===== src/rtl/mem_access.sv =====
// mem_access: RV32 memory stage; byte/half/word load/store over a req/gnt/rvalid port, registered MD_* bus.
module mem_access #(
    parameter int XLEN        = 32,
    parameter int INSTR_WIDTH = 32
) (
    input  logic                   clk_i,
    input  logic                   rst_n_i,
    input  logic                   E_valid_i,
    input  logic [INSTR_WIDTH-1:0] E_instr_i,
    input  logic [XLEN-1:0]        E_valE_i,
    input  logic [XLEN-1:0]        E_valB_i,
    input  logic                   E_sel_reg_i,
    input  logic                   E_mem_rd_i,
    input  logic                   E_mem_wr_i,
    input  logic [2:0]             E_funct3_i,
    input  logic [4:0]             E_rd_i,
    input  logic                   E_wb_en_i,
    output logic                   M_stall_o,
    output logic                   dmem_req_o,
    output logic                   dmem_we_o,
    output logic [XLEN-1:0]        dmem_addr_o,
    output logic [XLEN-1:0]        dmem_wdata_o,
    output logic [3:0]             dmem_wstrb_o,
    input  logic                   dmem_gnt_i,
    input  logic                   dmem_rvalid_i,
    input  logic [XLEN-1:0]        dmem_rdata_i,
    output logic                   MD_valid_o,
    output logic [INSTR_WIDTH-1:0] MD_instr_o,
    output logic                   MD_sel_reg_o,
    output logic [XLEN-1:0]        MD_valE_o,
    output logic [XLEN-1:0]        MD_valM_o,
    output logic [4:0]             MD_rd_o,
    output logic                   MD_wb_en_o,
    output logic                   MD_misalign_o
);
    typedef enum logic [1:0] {IDLE, REQ, WAIT_R} state_t;
    state_t state, state_nxt;
    logic                   is_mem, misalign, accept, done;
    logic [7:0]             byte_v;
    logic [15:0]            half_v;
    logic [XLEN-1:0]        load_val;
    logic [INSTR_WIDTH-1:0] instr_q;
    logic [XLEN-1:0]        valE_q;
    logic [2:0]             funct3_q;
    logic [4:0]             rd_q;
    logic                   sel_q, wb_q;

    always_comb begin
        is_mem    = E_mem_rd_i | E_mem_wr_i;
        misalign  = E_funct3_i[1:0] == 2'b00 ? 1'b0 :
                    E_funct3_i[1:0] == 2'b01 ? E_valE_i[0] : |E_valE_i[1:0];
        accept    = state == IDLE && E_valid_i;
        done      = (state == REQ && dmem_gnt_i && dmem_we_o) || (state == WAIT_R && dmem_rvalid_i);
        M_stall_o = state != IDLE;
        dmem_req_o = state == REQ;
        byte_v    = 8'(dmem_rdata_i >> {valE_q[1:0], 3'b000});
        half_v    = valE_q[1] ? dmem_rdata_i[31:16] : dmem_rdata_i[15:0];
        load_val  = funct3_q == 3'b000 ? {{24{byte_v[7]}}, byte_v} :
                    funct3_q == 3'b001 ? {{16{half_v[15]}}, half_v} :
                    funct3_q == 3'b100 ? {24'b0, byte_v} :
                    funct3_q == 3'b101 ? {16'b0, half_v} : dmem_rdata_i;
        state_nxt = state;
        case (state)
            IDLE:    state_nxt = accept && is_mem && !misalign ? REQ : IDLE;
            REQ:     state_nxt = !dmem_gnt_i ? REQ : dmem_we_o ? IDLE : WAIT_R;
            WAIT_R:  state_nxt = dmem_rvalid_i ? IDLE : WAIT_R;
            default: state_nxt = IDLE;
        endcase
    end

    always_ff @(posedge clk_i) begin
        state <= !rst_n_i ? IDLE : state_nxt;
    end

    always_ff @(posedge clk_i) begin
        if (!rst_n_i) begin
            dmem_we_o     <= 1'b0;
            dmem_addr_o   <= '0;
            dmem_wdata_o  <= '0;
            dmem_wstrb_o  <= '0;
            instr_q       <= '0;
            valE_q        <= '0;
            funct3_q      <= '0;
            rd_q          <= '0;
            sel_q         <= 1'b0;
            wb_q          <= 1'b0;
            MD_valid_o    <= 1'b0;
            MD_instr_o    <= '0;
            MD_sel_reg_o  <= 1'b0;
            MD_valE_o     <= '0;
            MD_valM_o     <= '0;
            MD_rd_o       <= '0;
            MD_wb_en_o    <= 1'b0;
            MD_misalign_o <= 1'b0;
        end else begin
            MD_valid_o <= 1'b0;
            if (accept && is_mem && !misalign) begin
                instr_q      <= E_instr_i;
                valE_q       <= E_valE_i;
                funct3_q     <= E_funct3_i;
                rd_q         <= E_rd_i;
                sel_q        <= E_sel_reg_i;
                wb_q         <= E_wb_en_i;
                dmem_we_o    <= E_mem_wr_i;
                dmem_addr_o  <= {E_valE_i[XLEN-1:2], 2'b00};
                dmem_wdata_o <= E_funct3_i[1:0] == 2'b00 ? {4{E_valB_i[7:0]}} :
                                E_funct3_i[1:0] == 2'b01 ? {2{E_valB_i[15:0]}} : E_valB_i;
                dmem_wstrb_o <= E_funct3_i[1:0] == 2'b00 ? 4'b0001 << E_valE_i[1:0] :
                                E_funct3_i[1:0] == 2'b01 ? (E_valE_i[1] ? 4'b1100 : 4'b0011) : 4'b1111;
            end else if (accept) begin
                // misaligned memory ops complete here as a flagged, non-writing pass-through
                MD_valid_o    <= 1'b1;
                MD_instr_o    <= E_instr_i;
                MD_sel_reg_o  <= E_sel_reg_i;
                MD_valE_o     <= E_valE_i;
                MD_valM_o     <= '0;
                MD_rd_o       <= E_rd_i;
                MD_wb_en_o    <= E_wb_en_i & ~(is_mem & misalign);
                MD_misalign_o <= is_mem & misalign;
            end else if (done) begin
                MD_valid_o    <= 1'b1;
                MD_instr_o    <= instr_q;
                MD_sel_reg_o  <= sel_q;
                MD_valE_o     <= valE_q;
                MD_valM_o     <= dmem_we_o ? '0 : load_val;
                MD_rd_o       <= rd_q;
                MD_wb_en_o    <= wb_q;
                MD_misalign_o <= 1'b0;
            end
        end
    end
endmodule

===== config.mk =====
export PLATFORM = asap7
export DESIGN_NAME = mem_access
export DESIGN_NICKNAME = d
export VERILOG_FILES = /design/src/rtl/mem_access.sv
export SDC_FILE = /design/constraint.sdc
export NUM_CORES = 1
export LEC_CHECK = 0
export ABC_CLOCK_PERIOD_IN_PS = 514
export CELL_PAD_IN_SITES_DETAIL_PLACEMENT = 1
export CELL_PAD_IN_SITES_GLOBAL_PLACEMENT = 2
export CORE_ASPECT_RATIO = 1.4
export CORE_UTILIZATION = 40
export CORNER = WC
export CTS_CLUSTER_SIZE = 40
export DETAILED_ROUTE_END_ITERATION = 8
export DONT_BUFFER_PORTS = 1
export HOLD_SLACK_MARGIN = 10.0
export PLACE_DENSITY_LB_ADDON = 0.1
export REMOVE_ABC_BUFFERS = 1
export SYNTH_ARGS = -nofsm -noshare
export SYNTH_HDL_FRONTEND = slang
export SYNTH_SLANG_ARGS = --single-unit

===== constraint.sdc =====
# times in ps, capacitances in fF
create_clock -name clk_i -period 514 [get_ports clk_i]
set_clock_uncertainty 10 [all_clocks]
set_input_delay 77.1 -clock clk_i [delete_from_list [all_inputs] [get_ports clk_i]]
set_output_delay 77.1 -clock clk_i [all_outputs]
set_load 1 [all_outputs]

* Word-level counts from Yosys, hierarchy flattened *
Cells that the tools add are included.

word-level totals
  register bits = 248
  bits of input ports = 145
  logic and storage cells = 83

cells by class
  mux-type cells = 34
  equality and inequality tests = 6
  shift operators = 2
  reductions and logical operators = 16
  bitwise logic cells = 6

operator list
  kind                                             number
  2-to-1 mux 32 bit                                13
  >> shifter 32 x 5 -> 8 bit                       1
  2-to-1 mux 16 bit                                1
  2-to-1 mux 4 bit                                 3
  2-to-1 mux 1 bit                                 11
  2-to-1 mux 5 bit                                 2
  == test 3 bit, second input constant             2
  logical AND 1 bit                                6
  2-to-1 mux 2 bit                                 3
  case mux 2 bit (3 select lines)                  1
  == test 2 x 1 -> 1 bit, second input constant    2
  logical NOT 2 bit                                2
  nonzero test 2 bit                               2
  OR reduction 2 bit                               2
  << shifter 1 x 2 -> 4 bit, first input constant  1
  == test 3 x 1 -> 1 bit, second input constant    1
  logical NOT 3 bit                                1
  inverter 1 bit                                   3
  bitwise AND 1 bit                                2
  == test 2 bit, second input constant             1
  AND reduction 2 bit                              1
  logical NOT 1 bit                                1
  logical OR 1 bit                                 1
  OR 1 bit                                         1

* Logic depth before layout (Yosys ltp) *
Gate-level depths: netlist of run 1.

  depth in word-level cells = 8
  gate-level depth with buffers = 10

* Worst setup path before layout of run 1 *
Ideal clock, no wire load.

  kind = register to register
  start = register state[0]
  end = register MD_instr_o[0]
  slack = 79.5 ps
  buffers on the path = 3
  library setup time = 29.8 ps
  data arrival time = 394.7 ps
  cell stages (with the launch flop) = 8
  data required time = 474.2 ps
  cell sequence = DFFHQNx1 -> BUFx3 -> AND3x1 -> BUFx3 -> BUFx2 -> NAND2x1 -> OA211x2 -> AOI211x1

on the way
  longest elaborated chain between the ends = 6

ends and longest elaborated chain
  element                                                                       line    text
  start, declared                                                               37      state_t state, state_nxt;
  start signal, assigned                                                        72      state <= !rst_n_i ? IDLE : state_nxt;
  == test 2 x 1 -> 1 bit / logical NOT 2 bit (equally long branches)            53, 52
  logical AND 1 bit, on equally long branches                                   53, 52
  logical AND 1 bit, on equally long branches                                   53, 97
  logical OR 1 bit / logical AND 1 bit (equally long branches)                  53, 97
  nonzero test 2 bit (no source line) / inverter 1 bit (equally long branches)  -
  AND reduction 2 bit (no source line)                                          -
  end signal, assigned                                                          113     MD_instr_o <= E_instr_i;
  end signal, assigned                                                          122     MD_instr_o <= instr_q;
  end, declared                                                                 28      output logic [INSTR_WIDTH-1:0] MD_instr_o,

Several ways; a longest one is shown, not always the timed one.
A chain may end at the register's enable or synchronous reset.

* Worst setup path in the final report of run 1 *
  start = register state[0]
  end = register dmem_wdata_o[7]

on the way
  longest elaborated chain between the ends = 4

ends and longest elaborated chain
  element                         line  text
  logical NOT 2 bit               52    accept = state == IDLE && E_valid_i;
  logical AND 1 bit               52
  logical AND 1 bit (2 in a row)  97    if (accept && is_mem && !misalign) begin
  end signal, assigned            106   dmem_wdata_o <= E_funct3_i[1:0] == 2'b00 ? {4{E_valB_i[7:0]}} :
  end, declared                   22    output logic [XLEN-1:0] dmem_wdata_o,

No other way between the ends.

==> summary.md, run 1 <==
| Metric | Value |
|---|---|
| Crit path DAT | `approximately 580 ps` |
| Die Wd | `19.1 um` |
| Crit-path cells | `NAND3x2 -> AO221x2 -> BUFx5 -> BUFx5 -> NAND2x1 -> OA211x2 -> BUFx2` |
| GR Util All Layers | `roughly 10%` |
| Seq cells post-synth | `218` |
| # IOs | `321` |
| Clock tree buffer depth | `3` |
| Period minus WS final | `just under 500 ps` |
| # Max-Cap Violations | `0` |
| Status | `completed` |
| First-pass GRT wire length | `approximately 6.3 mm` |
| DRC Markers | `0` |
| Reg-to-reg setup timing slack | `around 25 ps` |
| Drt pass-1 iters | `4` |
| Most common library cell in the layout ignoring fill and taps | `BUFx2` |
| CTS sink cnt | `between 200 and 250` |
| Drt total wl | `~4.3 mm` |
| Crit path kind | `reg -> reg` |
| Synthesis-to-finish area growth | `8.08%` |
| Worst skew pair latency | `117 ps` |
| Most frequent CP cell | `BUFx5` |
| Worst-path maximum fanout | `33` |
| Port buffer count | `0` |
| DPL Wire Length | `between 2 and 3 mm` |
| Reg2reg start | `state[0]` |
| Largest net degree at the start of global routing | `between 100 and 150` |
| Most frequent cells in the layout | `BUFx2, DFFHQNx1, NAND2x1` |
| Post-synthesis sequential area ratio | `38.8%` |
| Post-CTS Setup Bufs | `0` |
| Hold Path Sink | `MD_valM_o[29]` |
| Fmax | `around 2000 MHz` |
| Total Nets Final | `1500` |
| Vias in the first global route | `~11000` |
| Critical Path Sink Type | `flip-flop` |
| Final setup viols | `0` |
| Total Power | `1.00 mW` |
| Initial drt markers | `about 250` |
| GP Congestion | `approximately 0.57` |
| Die Height | `between 20 and 30 um` |
| Min-Delay Startpoint | `dmem_rdata_i[29]` |
| Die area | `just under 500 um2` |
| CTS root buf | `BUFx8` |
| Cell variety after synth | `29` |
| FF-to-FF path depth | `7` |
| Least-Margin Pin Slew | `197 ps` |
| Mapped cell area | `approximately 160 um2` |
| Cell accounting for the most synthesized area | `DFFHQNx1` |
| Static Leak | `between 2000 and 2500 nW` |
| WP data required | `roughly 600 ps` |
| PwrDens | `roughly 5700 nW/um2` |
| Post-synth top area share | `38.8%` |
| Pre-CTS setup slack | `32.5 ps` |
| Starting Density | `a little over 40%` |
| Vias per inst | `roughly 7.3` |
| Max-slew violation count | `0` |
| Row cnt | `88` |
| Worst-path clk slew | `22 ps` |
| Avg WL per Cell | `~2.8 um` |
| Hold Path Stages | `4` |
| Diodes inserted | `0` |
| Final hold viol count | `0` |
| CORE AREA | `between 400 and 500 um2` |
| Post-DRT Antenna Nets | `0` |
| Depth of the CTS H-tree | `1` |
| Top post-synthesis cells by area | `DFFHQNx1, OA211x2, NAND2x1` |
| FF-to-FF End | `dmem_wdata_o[7]` |
| DR vias | `11300` |
| TritonCTS clock tree | `built` |
| Worst vdd ir | `2.36 mV` |
| Min-Delay Path Class | `in -> reg` |
| CP max stage delay | `around 120 ps` |
| Worst Setup Start Kind | `flip-flop` |
| TritonCTS Buffers | `14` |
| Rel. slew slack | `a little under two fifths` |
| YS warnings | `1` |
| Final WS setup | `~25 ps` |
| Cell count after synthesis | `1322` |
| RSZ-0062 raised after global routing | `false` |
| Period utilization | `95.1%` |
| Share of post-route cells with drive strength above 1 | `roughly two fifths` |
| Avg Inst Size Synth | `around 0.12 um2` |
| Slowest cell on the critical path | `DFFHQNx1` |
| Grt ovf | `0` |
## metal layers
metal  track usage [%]  part of all wire, %  wire (um)  up-vias
M1                   -                    -          -     4328
M2                23.1                   40       1730     6189
M3                18.8                   44       1890      619
M4                5.07                   11        488      150
M5                3.00                  4.2        182        0
M6                   0                    0          0        0
M7                   0                    0          0        -
## cell usage after synthesis
master / n
BUFx6f: 3
AO32x1: 8
AOI21x1: 17
AND2x2: 32
OA22x2: 7
AO211x2: 1
AO21x1: 60
OAI21x1: 2
AND3x1: 6
OA21x2: 16
OR3x1: 1
AND4x1: 2
AO221x1: 17
NOR3x1: 1
BUFx3: 23
BUFx4f: 2
NAND2x1: 200
DFFHQNx1: 218
NAND3x2: 1
AOI221x1: 1
OR2x2: 20
AOI211x1: 69
OR4x1: 2
OA211x2: 191
AO22x1: 1
INVx1: 186
BUFx2: 219
NOR2x1: 15
TIELOx1: 1
## cell type report
type,count,area (um2)
fill,2532,229
sequential,218,63.6
inverter,186,8.19
tap,176,5.13
clock buffer,23,6.17
multi-input combinational,670,73.3
timing repair buffer,263,20.4
tie,2,0.0875
## cell families after synthesis
logic type             after synthesis  synth area share, %
other                                1               0.0267
AND/OR/NAND/NOR                    280                 15.2
buffers and inverters              433                 16.4
flip-flops                         218                 38.8
AO/OA/AOI/OAI                      390                 29.6
## critical path, delay by kind of cell, from the launching register on
kind	cells	cell delay (ps)
AOI/OAI and AO/OA	2	107
DFF	1	117
and+or+nand+nor	2	55
buffers and inverters	3	165
## worst max path at each step
stage          startpoint              end  slack [ps]  depth (start not counted)
2_1_floorplan    state[0]    MD_valM_o[10]       -1985                          4
3_3_place_gp     state[1]    MD_valE_o[15]          38                          6
3_5_place_dp     state[1]   MD_instr_o[30]          32                          6
4_1_cts          state[1]      instr_q[30]          23                          7
5_1_grt          state[0]  dmem_wdata_o[7]           6                          7
6_report         state[0]  dmem_wdata_o[7]          25                          7
## sequential cells by signal (all words and copies together) (netlist names), 4 cells and up
signal,flops
MD_rd_o,5
dmem_wstrb_o,4
MD_valM_o,32
valE_q,32
rd_q,5
MD_valE_o,32
dmem_wdata_o,32
instr_q,32
MD_instr_o,32
## per-stage QoR
step,area [um2],setup TNS (ps),util (%),hold slack [ps],instances
after global routing,177,0,43.6,10.7,1538
after floorplan,145,-303843,-,72.1,1076
after global placement,154,0,38.0,75.2,1288
after CTS,177,0,43.6,10.2,1535
final,177,0,43.6,15.2,1538
after detailed placement,154,0,38.0,74.9,1288
## report_power, final
group	leakage [nW]	switching [mW]	total, mW	internal [mW]
clock network	132	0.141	0.338	0.197
registers	590	0.0228	0.465	0.442
logic	1350	0.102	0.200	0.0970
## repair_timing
item                                   in CTS  in global routing
hold buffers                              224                  3
endpoints found under the hold margin     218                  2
setup endpoints to repair                   0                  1
Power figures use the tool's default switching activity.
==> run 2, diff against run 1 <==
--- a/config.mk
+++ b/config.mk
@@ -5,11 +5,13 @@
 export SDC_FILE = /design/constraint.sdc
 export NUM_CORES = 1
 export LEC_CHECK = 0
+export ABC_AREA = 1
 export ABC_CLOCK_PERIOD_IN_PS = 514
 export CELL_PAD_IN_SITES_DETAIL_PLACEMENT = 1
 export CELL_PAD_IN_SITES_GLOBAL_PLACEMENT = 2
 export CORE_ASPECT_RATIO = 1.4
-export CORE_UTILIZATION = 40
+export CORE_MARGIN = 1.2
+export CORE_UTILIZATION = 39
 export CORNER = WC
 export CTS_CLUSTER_SIZE = 40
 export DETAILED_ROUTE_END_ITERATION = 8
==> summary.md, run 2 <==
| Metric | Value |
|---|---|
| Cell count after synthesis | `1364 (+3.2%)` |
| DPL Wire Length | `3.03 mm (+7.9%)` |
| Min-Delay Startpoint | `E_valE_i[13]` |
| Status | `completed` |
| Fillers | `2747 (+8.5%)` |
| Most numerous cell in the Yosys netlist | `DFFHQNx1` |
| Synthesis-to-finish area growth | `13.5%` |
| Setup TNS | `0 ps (unchanged)` |
| First-pass GRT wire length | `6.62 mm (+4.8%)` |
| Fmax | `2030 MHz (-0.90%)` |
| # IOs | `321 (unchanged)` |
| Reg-to-reg setup timing slack | `21 ps (-4 ps)` |
| Port buffer count | `0 (unchanged)` |
| Most instantiated cells after synthesis | `DFFHQNx1, INVx1, OA21x2, NAND2x1, BUFx2` |
| Drt pass-1 iters | `4 (unchanged)` |
| Largest net degree at the start of global routing | `85 (-21%)` |
| Top post-synthesis cells by area | `DFFHQNx1, OA21x2, NAND2x1` |
| Cell accounting for the most synthesized area | `DFFHQNx1` |
| Die Height | `26.6 um (+2.7%)` |
| Period utilization | `96.0% (+0.86 points)` |
| Busiest layer in global routing | `M2` |
| Final setup viols | `0 (unchanged)` |
| Row cnt | `89 (+1.1%)` |
| Static Leak | `2250 nW (+8.6%)` |
| CTS sink cnt | `218 (unchanged)` |
| Worst skew pair latency | `119 ps (+2 ps)` |
| Register area | `63.6 um2 (about the same)` |
| Cell variety after synth | `28 (-3.4%)` |
| # Max-Cap Violations | `0 (unchanged)` |
| Vias in the first global route | `11500 (+7.4%)` |
| TritonCTS Buffers | `14 (unchanged)` |
| Multi-input gate area | `78.2 um2 (+6.7%)` |
| Reg2reg start | `state[1]` |
| PwrDens | `5610 nW/um2 (-1.2%)` |
| DR vias | `11900 (+5.2%)` |
| Switching share of total power | `28.5% (+2.0 points)` |
| Crit path from | `state[1]` |
| GR Util All Layers | `10.0% (-0.13 points)` |
| Grt ovf | `0 (unchanged)` |
| WP data required | `613 ps (+13 ps)` |
| Crit path DAT | `592 ps (+17 ps)` |
| Period minus WS final | `493 ps (+4.43 ps)` |
| Most frequent cells in the layout | `BUFx2, DFFHQNx1, INVx1` |
| Critical Path Sink Type | `flip-flop` |
| Min-Delay Path Class | `in -> reg` |
| Post-DRT Antenna Nets | `0 (unchanged)` |
| Drt total wl | `4.47 mm (+4.2%)` |
| CORE AREA | `414 um2 (+2.1%)` |
| FF-to-FF path depth | `10 (+3)` |
| Post-synthesis sequential area ratio | `38.8% (about the same)` |
| Total Power | `1.04 mW (+3.7%)` |
| Worst-path maximum fanout | `20 (-39%)` |
| Total Nets Final | `1657 (+10%)` |
| TritonCTS clock tree | `built` |
| Power share of the sequential group | `44.9% (-1.5 points)` |
| RSZ-0062 raised after global routing | `false` |
| DRC Markers | `0 (unchanged)` |
| Worst vdd ir | `2.22 mV (-5.9%)` |
| Post-synth top area share | `38.8% (about the same)` |
| M2 GRT Util | `21.2% (-1.9 points)` |
| Starting Density | `39.5% (-0.83 points)` |
| Worst-path clk slew | `25 ps (+3 ps)` |
| Final hold viol count | `0 (unchanged)` |
| Avg Inst Size Synth | `0.120 um2 (-3.1%)` |
| GP Congestion | `0.548 (-3.6%)` |
| YS warnings | `1 (unchanged)` |
| Depth of the CTS H-tree | `1 (unchanged)` |
| Global Route M4 Usage | `5.03% (-0.040 points)` |
| Main flop type after synthesis | `DFFHQNx1` |
| Seq cells post-synth | `218 (unchanged)` |
| Crit path kind | `reg -> reg` |
| Mapped cell area | `164 um2 (about the same)` |
| Die area | `525 um2 (+6.0%)` |
| Initial drt markers | `202 (-20%)` |
| Clk pwr share | `31.8% (-1.9 points)` |
| FF-to-FF End | `instr_q[24]` |
| Max-slew violation count | `0 (unchanged)` |
| Layout Cells excl Fill | `1698 (+10%)` |
| Share of post-route cells with drive strength above 1 | `40.1% (-0.84 points)` |
| Ys async rst share | `0% (unchanged)` |
| GR M3 Demand/Resource | `20.3% (+1.5 points)` |
| Rel. slew slack | `27.7% (-11 points)` |
| Most common library cell in the layout ignoring fill and taps | `BUFx2` |
| P_sw | `297 uW (+12%)` |
| DP Cell Count | `1420 (+10%)` |
| Avg WL per Cell | `2.63 um (-5.6%)` |
| Worst Setup Start Kind | `flip-flop` |
| Die Wd | `19.7 um (+3.2%)` |
| Worst hold slack | `14.4 ps (-0.819 ps)` |
| Vias per inst | `6.99 (-4.7%)` |
| Combinational Power Share | `23.3% (+3.4 points)` |
| Least-Margin Pin Slew | `231 ps (+34.1 ps)` |
| CTS root buf | `BUFx8` |
| Hold Path Stages | `3 (-1)` |
| Diodes inserted | `0 (unchanged)` |
| Hold Path Sink | `valE_q[13]` |
| Int Power | `742 uW (+0.84%)` |
| Clock tree buffer depth | `3 (unchanged)` |
-- run 2: cell count changes after synthesis, moves of 13 or more --
cell and delta:
NOR2x1 +15, BUFx2 -74, OR2x2 -19, OA211x2 -149
AO21x1 +49, BUFx3 -13, INVx1 +17, NAND2x1 -30
OAI21x1 +29, AOI21x1 +100, OA21x2 +182, AOI211x1 -69
-- run 2: stage by stage --
stage                     setup WS (ps)  utilization, %  cell area (um2)
after floorplan                   -1044               -              151
after global placement             31.8            38.9              161
after detailed placement           21.2            38.9              161
after CTS                          6.74            44.6              184
after global routing              0.597            44.9              186
final                              20.7            44.9              186
-- run 2: worst max-delay path by stage --
stage,endpoint,cells after the start
3_5_place_dp,MD_instr_o[16],8
2_1_floorplan,MD_wb_en_o,8
6_report,instr_q[24],10
5_1_grt,instr_q[24],10
3_3_place_gp,MD_instr_o[20],8
4_1_cts,valE_q[7],8
-- run 2: cell families after synthesis --
family | after synthesis | share of synthesized area, %
buffers and inverters | 371 | 13.4
DFF | 218 | 38.8
and+or+nand+nor | 253 | 14.0
other | 1 | 0.0267
AOI/OAI and AO/OA | 521 | 33.8
-- run 2: layer usage --
metal  share of wire [%]  wire length [um]
M6                     0                 0
M5                   3.9               174
M7                     0                 0
M3                    47              2100
M2                    37              1680
M4                    12               525
-- run 2: what timing repair did --
| item | 4_1_cts | 5_1_grt |
|---|---|---|
| endpoints found under the hold margin | 215 | 9 |
| hold buffers | 240 | 9 |
| setup endpoints to repair | 0 | 85 |
| setup buffers | 0 | 4 |
-- run 2: power groups by stage --
stage / combinational (mW) / sequential (mW) / clock, mW
3_5_place_dp: 0.205 / 0.481 / 0
6_report: 0.242 / 0.468 / 0.331
4_1_cts: 0.242 / 0.468 / 0.336
2_1_floorplan: 0.183 / 0.479 / 0
3_3_place_gp: 0.204 / 0.480 / 0
5_1_grt: 0.258 / 0.470 / 0.346
-- run 2: layout make-up --
class / count / share of cell area, %
Inverter: 205 / 4.95
Timing Repair Buffer: 296 / 12.6
Clock buffer: 20 / 3.01
Sequential cell: 218 / 34.2
Timing Repair inverter: 1 / 0.0471
Clock inverter: 4 / 0.188
Tap cell: 178 / 2.79
Tie cell: 2 / 0.0471
Multi-Input combinational cell: 774 / 42.1
-- run 2: worst max-delay path, cell delays in order (launching register included) --
cell      delay [ps]
DFFHQNx1         105
NAND2x2           46
NOR2x2            32
OAI21x1           25
NOR2x2            39
BUFx6f            42
INVx8             22
BUFx6f            48
NAND2x1           18
OA211x2           54
BUFx2             31
==> run 3, diff against run 2 <==
--- a/config.mk
+++ b/config.mk
@@ -5,13 +5,12 @@
 export SDC_FILE = /design/constraint.sdc
 export NUM_CORES = 1
 export LEC_CHECK = 0
-export ABC_AREA = 1
 export ABC_CLOCK_PERIOD_IN_PS = 514
 export CELL_PAD_IN_SITES_DETAIL_PLACEMENT = 1
 export CELL_PAD_IN_SITES_GLOBAL_PLACEMENT = 2
 export CORE_ASPECT_RATIO = 1.4
 export CORE_MARGIN = 1.2
-export CORE_UTILIZATION = 39
+export CORE_UTILIZATION = 40
 export CORNER = WC
 export CTS_CLUSTER_SIZE = 40
 export DETAILED_ROUTE_END_ITERATION = 8
==> summary.md, run 3 (same netlist as run 1, synthesis figures left out) <==
| Metric | Value |
|---|---|
| Reg-to-reg setup timing slack | `26 ps (+6 ps)` |
| Post-CTS Setup Bufs | `0 (unchanged)` |
| Vias per inst | `7.38 (+5.6%)` |
| Worst vdd ir | `2.33 mV (+4.9%)` |
| WP depth | `6 (-4)` |
| Synthesis-to-finish area growth | `8.18%` |
| FF-to-FF End | `MD_instr_o[30]` |
| Row cnt | `88 (-1.1%)` |
| # IOs | `321 (unchanged)` |
| Share of post-route cells with drive strength above 1 | `41.2% (+1.1 points)` |
| Fmax | `2050 MHz (+1.2%)` |
| DR vias | `11400 (-4.1%)` |
| Starting Density | `40.5% (+0.96 points)` |
| RSZ-0062 raised after global routing | `false` |
| Rel. slew slack | `17.2% (-10 points)` |
| Post-DRT Antenna Nets | `0 (unchanged)` |
| Total Nets Final | `1504 (-9.2%)` |
| Depth of the CTS H-tree | `1 (unchanged)` |
| Final hold viol count | `0 (unchanged)` |
| Setup TNS | `0 ps (unchanged)` |
| Min-Delay Path Class | `in -> reg` |
| Die area | `513 um2 (-2.2%)` |
| Critical Path Sink Type | `flip-flop` |
| WP data required | `587 ps (-26 ps)` |
| Drt total wl | `4.36 mm (-2.5%)` |
| TritonCTS Buffers | `14 (unchanged)` |
| Worst-path clk slew | `23 ps (-2 ps)` |
| Layout Cells excl Fill | `1543 (-9.1%)` |
| Largest net degree at the start of global routing | `89 (+4.7%)` |
| Final WS setup | `26.4 ps (+5.75 ps)` |
| Crit path DAT | `561 ps (-32 ps)` |
| CTS root buf | `BUFx8` |
| First-pass GRT wire length | `6.44 mm (-2.8%)` |
| Diodes inserted | `0 (unchanged)` |
| FF-to-FF path depth | `6 (-4)` |
| Most frequent cells in the layout | `BUFx2, DFFHQNx1, NAND2x1` |
| Die Wd | `19.5 um (-1.1%)` |
| Final setup viols | `0 (unchanged)` |
| Worst-path maximum fanout | `47 (+140%)` |
| DP Cell Count | `1285 (-9.5%)` |
| Most common library cell in the layout ignoring fill and taps | `BUFx2` |
| Period minus WS final | `488 ps (-5.75 ps)` |
| Reg2reg start | `state[0]` |
| CP max stage delay | `117 ps (+12 ps)` |
| Crit path from | `state[0]` |
| Period utilization | `94.9% (-1.1 points)` |
| WP buf/inv | `1 (-3)` |
| GP Congestion | `0.541 (-1.2%)` |
| Min-Delay Startpoint | `dmem_rdata_i[29]` |
| Crit path kind | `reg -> reg` |
| Die Height | `26.3 um (-1.1%)` |
| Vias in the first global route | `10900 (-5.0%)` |
| Dpl cell area | `154 um2 (-4.2%)` |
| # Max-Cap Violations | `0 (unchanged)` |
| DRC Markers | `0 (unchanged)` |
| CP top delay family | `compound AO/OA/AOI/OAI gates` |
| Max-slew violation count | `0 (unchanged)` |
| Port buffer count | `0 (unchanged)` |
| GR Util All Layers | `9.86% (-0.17 points)` |
| Design Area, Final | `177 um2 (-4.7%)` |
| Crit path to | `MD_instr_o[30]` |
| Grt ovf | `0 (unchanged)` |
| Avg WL per Cell | `2.83 um (+7.3%)` |
| Crit-path cells | `NAND3x2 -> AO221x2 -> AND3x1 -> BUFx6f -> OA211x2 -> AOI211x1` |
| Final design utilization | `43.8% (-1.1 points)` |
| Least-Margin Pin Slew | `265 ps (+33.5 ps)` |
| Drt pass-1 iters | `4 (unchanged)` |
| Static Leak | `2080 nW (-7.9%)` |
| CTS sink cnt | `218 (unchanged)` |
| CORE AREA | `404 um2 (-2.4%)` |
| Pre-CTS setup slack | `34.1 ps (+12.9 ps)` |
| Worst skew pair latency | `119 ps (about the same)` |
| TritonCTS clock tree | `built` |
| Initial drt markers | `197 (-2.5%)` |
| Slowest cell on the critical path | `DFFHQNx1` |
| PwrDens | `5560 nW/um2 (-0.75%)` |
| Clock tree buffer depth | `3 (unchanged)` |
| Status | `completed` |
| DPL Wire Length | `2.81 mm (-7.1%)` |
| Worst Setup Start Kind | `flip-flop` |
==> run 3: area by class of cell <==
cell class	instances	area, um2
Sequential cell	218	63.6
Clock buffer	22	5.55
Tap cell	176	5.13
Clock inverter	2	0.146
Fill cell	2550	227
Inverter	186	8.19
Tie cell	2	0.0875
Multi-Input combinational cell	670	73.3
Timing Repair Buffer	267	21.1
==> run 3: worst min path at each step <==
stage,end,depth (start not counted)
2_1_floorplan,MD_misalign_o,1
3_3_place_gp,MD_valE_o[24],1
3_5_place_dp,MD_valE_o[11],1
4_1_cts,dmem_wdata_o[24],2
5_1_grt,state[0],3
6_report,MD_valM_o[29],4
==> run 3: power by group <==
| group | total (mW) | internal, mW | switching, mW |
|---|---|---|---|
| Combinational | 0.202 | 0.0986 | 0.102 |
| Sequential | 0.465 | 0.442 | 0.0229 |
| Clock | 0.318 | 0.176 | 0.142 |
==> run 3: layer usage <==
layer | routed length, um | global-route usage [%]
M6 | 0 | 0
M7 | 0 | 0
M3 | 1960 | 18.9
M2 | 1690 | 21.5
M4 | 502 | 4.79
M5 | 202 | 3.12
==> run 3: what timing repair did <==
| action | 4_1_cts | 5_1_grt |
|---|---|---|
| hold buffers | 229 | 5 |
| endpoints found under the hold margin | 218 | 7 |
| setup endpoints to repair | 0 | 29 |
==> run 3: worst reg2reg max path, stage delays in order, from the launching register on <==
cell and delay, ps:
DFFHQNx1 117, NAND3x2 25, AO221x2 70, AND3x1 44, BUFx6f 44, OA211x2 122, AOI211x1 22
==> run 3: metrics by stage <==
stage               hold WS [ps]  total power, mW
detailed placement          74.8            0.645
floorplan                   72.1            0.656
finish                      15.3            0.985
global placement            75.4            0.645
CTS                         10.1            0.992
global route                10.7             1.02
